--- config.mk ---
export PLATFORM = asap7
export DESIGN_NAME = mem_arbiter
export DESIGN_NICKNAME = d
export VERILOG_FILES = /design/src/rtl/mem_arbiter.sv
export SDC_FILE = /design/constraint.sdc
export NUM_CORES = 1
export LEC_CHECK = 0
export ABC_AREA = 0
export BUFFER_PORTS_ARGS = -buffer_cell BUFx4_ASAP7_75t_R
export CAP_MARGIN = 10
export CORE_UTILIZATION = 35
export CORNER = TC
export DETAILED_ROUTE_END_ITERATION = 10
export REMOVE_ABC_BUFFERS = 1
export SLEW_MARGIN = 20
export SYNTH_ARGS = -nofsm -noshare
export SYNTH_HDL_FRONTEND = slang
export SYNTH_SLANG_ARGS = --single-unit
--- constraint.sdc ---
# times in ps, capacitances in fF
create_clock -name clk -period 490 [get_ports clk]
set_input_delay 49 -clock clk [delete_from_list [all_inputs] [get_ports clk]]
set_output_delay 49 -clock clk [all_outputs]
set_load 2 [all_outputs]
--- src/rtl/mem_arbiter.sv ---
// Byte-wide RAM port arbiter: serialises i-cache word fetches and load/store
// buffer accesses into little-endian byte cycles, with I/O write back-pressure.
//
// state | meaning
// IDLE  | port free, arbitrating between i-cache and load/store buffer
// READ  | issuing byte reads and capturing returned bytes
// WRITE | issuing byte writes, stalling on a full I/O buffer
// DONE  | one-cycle rdy pulse to the granted requester
module mem_arbiter #(
    parameter logic [1:0] IO_SEL = 2'b11
) (
    input  logic        clk,
    input  logic        rst,
    input  logic        rdy,
    input  logic [7:0]  mem_din,
    output logic [7:0]  mem_dout,
    output logic [31:0] mem_a,
    output logic        mem_wr,
    input  logic        io_buffer_full,
    input  logic        ic_ins_asked,
    input  logic [31:0] ic_ins_addr,
    output logic        ic_enable,
    output logic        ic_ins_rdy,
    output logic [31:0] ic_ins,
    input  logic        flush,
    input  logic        lsb_asked,
    input  logic        lsb_wr,
    input  logic [31:0] lsb_addr,
    input  logic [1:0]  lsb_width,
    input  logic [31:0] lsb_wdata,
    output logic        lsb_rdy,
    output logic [31:0] lsb_rdata
);

    typedef enum logic [1:0] {IDLE = 2'd0, READ = 2'd1, WRITE = 2'd2, DONE = 2'd3} state_t;

    state_t      state_q, state_d;
    logic [2:0]  i_q, i_d, j_q, j_d, n_q, n_d;
    logic        is_ic_q, is_ic_d, last_lsb_q, last_lsb_d;
    logic [31:0] addr_q, addr_d, wdata_q, wdata_d, buf_q, buf_d;
    logic [31:0] mem_a_q, mem_a_d;
    logic [7:0]  mem_dout_q, mem_dout_d;
    logic        mem_wr_q, mem_wr_d;
    logic [31:0] ic_ins_q, ic_ins_d, lsb_rdata_q, lsb_rdata_d;
    logic        ic_rdy_q, ic_rdy_d, lsb_rdy_q, lsb_rdy_d;

    logic [31:0] cap;
    logic [7:0]  wbyte;
    logic        io_stall;
    logic        lsb_first;

    function automatic logic [2:0] nbytes(input logic [1:0] w);
        case (w)
            2'd0:    return 3'd1;
            2'd1:    return 3'd2;
            default: return 3'd4;
        endcase
    endfunction

    always_comb begin
        state_d     = state_q;
        i_d         = i_q;
        j_d         = j_q;
        n_d         = n_q;
        is_ic_d     = is_ic_q;
        last_lsb_d  = last_lsb_q;
        addr_d      = addr_q;
        wdata_d     = wdata_q;
        buf_d       = buf_q;
        mem_a_d     = mem_a_q;
        mem_dout_d  = mem_dout_q;
        mem_wr_d    = mem_wr_q;
        ic_ins_d    = ic_ins_q;
        lsb_rdata_d = lsb_rdata_q;
        ic_rdy_d    = ic_rdy_q;
        lsb_rdy_d   = lsb_rdy_q;

        // Alternate priority: the i-cache gets a turn right after an LSB grant.
        lsb_first = lsb_asked && !(last_lsb_q && ic_ins_asked);
        io_stall  = (addr_q[17:16] == IO_SEL) && io_buffer_full;

        case (i_q[1:0])
            2'd0:    wbyte = wdata_q[7:0];
            2'd1:    wbyte = wdata_q[15:8];
            2'd2:    wbyte = wdata_q[23:16];
            default: wbyte = wdata_q[31:24];
        endcase

        cap = buf_q;
        case (j_q[1:0])
            2'd0:    cap[7:0]   = mem_din;
            2'd1:    cap[15:8]  = mem_din;
            2'd2:    cap[23:16] = mem_din;
            default: cap[31:24] = mem_din;
        endcase

        case (state_q)
            IDLE: begin
                if (lsb_first) begin
                    is_ic_d    = 1'b0;
                    last_lsb_d = 1'b1;
                    addr_d     = lsb_addr;
                    wdata_d    = lsb_wdata;
                    n_d        = nbytes(lsb_width);
                    buf_d      = 32'h0;
                    j_d        = 3'd0;
                    if (lsb_wr) begin
                        state_d = WRITE;
                        if ((lsb_addr[17:16] == IO_SEL) && io_buffer_full) begin
                            mem_wr_d = 1'b0;
                            i_d      = 3'd0;
                        end else begin
                            mem_wr_d   = 1'b1;
                            mem_a_d    = lsb_addr;
                            mem_dout_d = lsb_wdata[7:0];
                            i_d        = 3'd1;
                        end
                    end else begin
                        state_d  = READ;
                        mem_a_d  = lsb_addr;
                        mem_wr_d = 1'b0;
                        i_d      = 3'd1;
                    end
                end else if (ic_ins_asked) begin
                    is_ic_d    = 1'b1;
                    last_lsb_d = 1'b0;
                    addr_d     = ic_ins_addr;
                    n_d        = 3'd4;
                    buf_d      = 32'h0;
                    j_d        = 3'd0;
                    i_d        = 3'd1;
                    mem_a_d    = ic_ins_addr;
                    mem_wr_d   = 1'b0;
                    state_d    = READ;
                end
            end
            READ: begin
                if (is_ic_q && flush) begin
                    state_d  = IDLE;
                    mem_wr_d = 1'b0;
                end else begin
                    if (i_q < n_q) begin
                        mem_a_d = addr_q + {29'd0, i_q};
                    end
                    i_d = i_q + 3'd1;
                    // RAM answers one cycle late, so capture lags issue by two edges.
                    if (i_q >= 3'd2) begin
                        buf_d = cap;
                        j_d   = j_q + 3'd1;
                        if (j_q == n_q - 3'd1) begin
                            state_d = DONE;
                            if (is_ic_q) begin
                                ic_ins_d = cap;
                                ic_rdy_d = 1'b1;
                            end else begin
                                lsb_rdata_d = cap;
                                lsb_rdy_d   = 1'b1;
                            end
                        end
                    end
                end
            end
            WRITE: begin
                if (i_q < n_q) begin
                    if (io_stall) begin
                        mem_wr_d = 1'b0;
                    end else begin
                        mem_wr_d   = 1'b1;
                        mem_a_d    = addr_q + {29'd0, i_q};
                        mem_dout_d = wbyte;
                        i_d        = i_q + 3'd1;
                    end
                end else begin
                    mem_wr_d  = 1'b0;
                    lsb_rdy_d = 1'b1;
                    state_d   = DONE;
                end
            end
            default: begin
                ic_rdy_d  = 1'b0;
                lsb_rdy_d = 1'b0;
                mem_wr_d  = 1'b0;
                state_d   = IDLE;
            end
        endcase
    end

    always_ff @(posedge clk) begin
        if (rst) begin
            state_q     <= IDLE;
            i_q         <= 3'd0;
            j_q         <= 3'd0;
            n_q         <= 3'd0;
            is_ic_q     <= 1'b0;
            last_lsb_q  <= 1'b0;
            addr_q      <= 32'h0;
            wdata_q     <= 32'h0;
            buf_q       <= 32'h0;
            mem_a_q     <= 32'h0;
            mem_dout_q  <= 8'h0;
            mem_wr_q    <= 1'b0;
            ic_ins_q    <= 32'h0;
            lsb_rdata_q <= 32'h0;
            ic_rdy_q    <= 1'b0;
            lsb_rdy_q   <= 1'b0;
        end else if (rdy) begin
            state_q     <= state_d;
            i_q         <= i_d;
            j_q         <= j_d;
            n_q         <= n_d;
            is_ic_q     <= is_ic_d;
            last_lsb_q  <= last_lsb_d;
            addr_q      <= addr_d;
            wdata_q     <= wdata_d;
            buf_q       <= buf_d;
            mem_a_q     <= mem_a_d;
            mem_dout_q  <= mem_dout_d;
            mem_wr_q    <= mem_wr_d;
            ic_ins_q    <= ic_ins_d;
            lsb_rdata_q <= lsb_rdata_d;
            ic_rdy_q    <= ic_rdy_d;
            lsb_rdy_q   <= lsb_rdy_d;
        end
    end

    assign ic_enable  = (state_q == IDLE) && !rst;
    assign mem_a      = mem_a_q;
    assign mem_dout   = mem_dout_q;
    assign mem_wr     = mem_wr_q;
    assign ic_ins     = ic_ins_q;
    assign ic_ins_rdy = ic_rdy_q;
    assign lsb_rdata  = lsb_rdata_q;
    assign lsb_rdy    = lsb_rdy_q;

endmodule

==> key figures <==
Run status
  • Status: completed

Die
  • Full die area: 567.7 um2
  • Row Count: 80
  • Die width: 23.83 um
  • Die height: 23.83 um
  • Initial Util: 0.3547
  • Total core area: 470.1 um2
  • Ports: 222

Cells and area
  • Non-filler cells, final: 1601
  • # diodes: 0
  • Post-route cell area: 193.1 um2
  • Filler cell count in the final layout: 2282
  • Register area: 62.99 um2
  • Multi-input gate area: 88.95 um2
  • Layout area overhead: 15.80%
  • Nets: 1551
  • Share of layout cells above drive strength 1: 0.3796

Worst setup path
  • Family with the most delay on the worst path: compound AO/OA/AOI/OAI gates
  • Critical Path RT: 557 ps
  • Reg-to-reg startpoint: state_q[1]
  • Worst Path Max Fanout: 35
  • Crit Reg-Reg Endpoint: mem_a[24]
  • CP Class: reg2reg
  • Buf/Inv on CP: 2
  • Critical Path Max Stage Delay: 88 ps
  • Crit path DAT: 481 ps
  • Reg2Reg Setup Slack: 76 ps
  • CP endpoint kind: register
  • Critical Path Start Type: register
  • CP Cell Sequence: NAND2x1 -> NAND2x1 -> BUFx3 -> AO221x1 -> BUFx3 -> AO221x1 -> OA211x2
  • CP max-delay cell: DFFHQNx1
  • R2R depth: 7

Synthesis
  • Area contributors post-synth: DFFHQNx1 (38%), AOI211x1 (7.8%), OA211x2 (7.8%)
  • Synth cell types: 35
  • Synthesis-stage register bit count: 216
  • Top-count cell post-synth: DFFHQNx1
  • Syn avg cell area: 0.1294 um2
  • Register area share after synthesis: 0.3777
  • Cells after Synth: 1289
  • Synthesized area: 166.8 um2
  • Post-synth top area share: 0.3777
  • Asr flop ratio synth: 0
  • Ys Warns: 1
  • Top_reg_cell synth: DFFHQNx1
  • Top post-synthesis cells by count: DFFHQNx1 (216), INVx1 (139), BUFx2 (117), OA211x2 (111), NAND2x1 (110)
  • Post-synth top area cell: DFFHQNx1

Global route
  • Total track usage: 0.08280
  • First-pass GRT wire length: 6128 um
  • Largest net degree at the start of global routing: 94
  • Vias in the first global route: 11405
  • Total gr overflow: 0

Min path
  • Critical hold path startpoint: lsb_wdata[11]
  • Hold depth: 2
  • Min-Delay Path Class: in2reg
  • Hold Path End: wdata_q[11]

STA
  • Crit share post-route: 0.8450
  • Final-report hold violation count: 0
  • Final setup viols: 0
  • Final worst path period need: 414.0 ps
  • Worst-Margin Slew: 196.9 ps
  • Slew Viols, Final: 0
  • Hold Slack: 5.429 ps
  • Slew headroom: 0.3846
  • Unrepaired setup endpoints after global routing: no
  • Min setup slack post-route: 75.97 ps
  • Fmax: 2415 MHz
  • Clock Skews: 8.031 ps

Clock tree
  • Clock Sinks: 216
  • Clock transition at path regs: 17 ps
  • Clock Root Buffer: BUFx8
  • TritonCTS clock tree: done
  • H-tree Lvls: 1
  • # Post-CTS Setup Buffers: 0
  • Post-CTS Hold Buffers: 0
  • Latest clock arrival within the worst-skew pair: 84 ps
  • Max clock buf depth: 3
  • CTS resizes: 0
  • CTS Buf Count: 14

Placed design
  • Inst Count DP: 1578
  • # port buffers: 221
  • Placement Setup Slack: 72.45 ps
  • GPL Wtd Cong: 0.5638
  • Placed cell areas: 187.9 um2
  • Final HPWL DP: 2837 um

Route
  • M2 wire length: 1637 um
  • WL final: 3984 um
  • WL/cell: 2.488 um
  • M4 WL: 338 um
  • Post-detailed-route via-to-cell ratio: 7.589
  • Initial DRC Count: 319
  • M3 routed wirelength: 1863 um
  • Vias: 12150
  • DR pass1 iterations: 4
  • Post-route DRC: 0
  • Antenna-violating nets left: 0
  • Top Layer Used: M5

Pwr
  • Leak: 182.2 nW
  • Pwr dens: 6880 nW/um2
  • VDD IR max: 4.233 mV
  • Total power: 1.329 mW

Flow run
  • Maxcap violations: 0
## where the power goes
group | internal [mW] | switching [mW] | total [mW]
logic | 0.158 | 0.174 | 0.331
registers | 0.578 | 0.0295 | 0.608
clock network | 0.204 | 0.185 | 0.389
## kinds of logic (layout without fill, tap and decap cells)
group                    Yosys count  after routing  synth area share
buffers and inverters            258            410           0.08883
XOR/XNOR                          23             23           0.02212
AND/OR/NAND/NOR                  390            390            0.2104
adder cells (fa/ha/maj)            2              2          0.002011
AO/OA/AOI/OAI                    400            400            0.2989
flip-flops                       216            216            0.3777
## worst register-to-register path: cells and delay by family, from the launching register on
family | cells | stage delay (ps)
AO/OA/AOI/OAI | 3 | 116
buffers and inverters | 2 | 103
AND/OR/NAND/NOR | 2 | 92
flip-flops | 1 | 88
## through the flow
stage | TNS (ps) | util
2_1_floorplan | -3119 | -
3_3_place_gp | 0 | 0.3997
3_5_place_dp | 0 | 0.3997
4_1_cts | 0 | 0.4102
5_1_grt | 0 | 0.4108
6_report | 0 | 0.4108
## how the worst max path moves through the flow
stage / start / endpoint / slack [ps] / cells after the start
global route: state_q[1] / mem_a[24] / 54 / 7
floorplan: state_q[1] / mem_a[25] / -77 / 6
finish: state_q[1] / mem_a[24] / 76 / 7
CTS: state_q[1] / mem_a[24] / 72 / 7
detailed placement: state_q[1] / mem_a[24] / 72 / 7
global placement: state_q[1] / mem_a[15] / 80 / 7
## flip-flops by register name, summed over array words and instances (netlist names), 2 cells and up
register and flops:
addr_q 32, buf_q 32, ic_ins 32, lsb_rdata 32, mem_a 32, wdata_q 32
mem_dout 8, i_q 3, j_q 3, n_q 3, state_q 2
## metal layers
metal,vias to the layer above,GRT usage
M7,-,0
M6,0,0
M5,0,0.01775
M4,139,0.02620
M3,633,0.1650
M2,6577,0.1944
M1,4801,-
## area by class of cell
| class | count | area share |
|---|---|---|
| Multi-Input combinational cell | 815 | 0.4607 |
| Sequential cell | 216 | 0.3262 |
| Timing Repair Buffer | 250 | 0.1318 |
| Inverter | 139 | 0.03164 |
| Clock buffer | 19 | 0.02484 |
| Tap cell | 160 | 0.02416 |
| Clock inverter | 2 | 0.0007551 |
## layout by cell type, fill, tap and decap left out, types with 2 or more instances in the layout
master	instances
AND2x2	85
AND3x1	54
AND4x1	35
AO21x1	97
AO221x1	11
AO222x2	4
AO22x1	2
AO32x1	11
AOI211x1	74
AOI21x1	4
BUFx16f	12
BUFx3	24
BUFx4	221
BUFx4f	3
BUFx6f	4
BUFx8	3
DFFHQNx1	216
INVx1	138
INVx3	3
NAND2x1	110
NOR2x1	46
OA211x2	111
OA21x2	26
OA222x2	5
OAI21x1	19
OAI22x1	32
OR2x2	15
OR3x1	22
OR4x1	15
OR4x2	2
OR5x1	6
XNOR2x2	14
XOR2x2	9
Power figures use the tool's default switching activity.
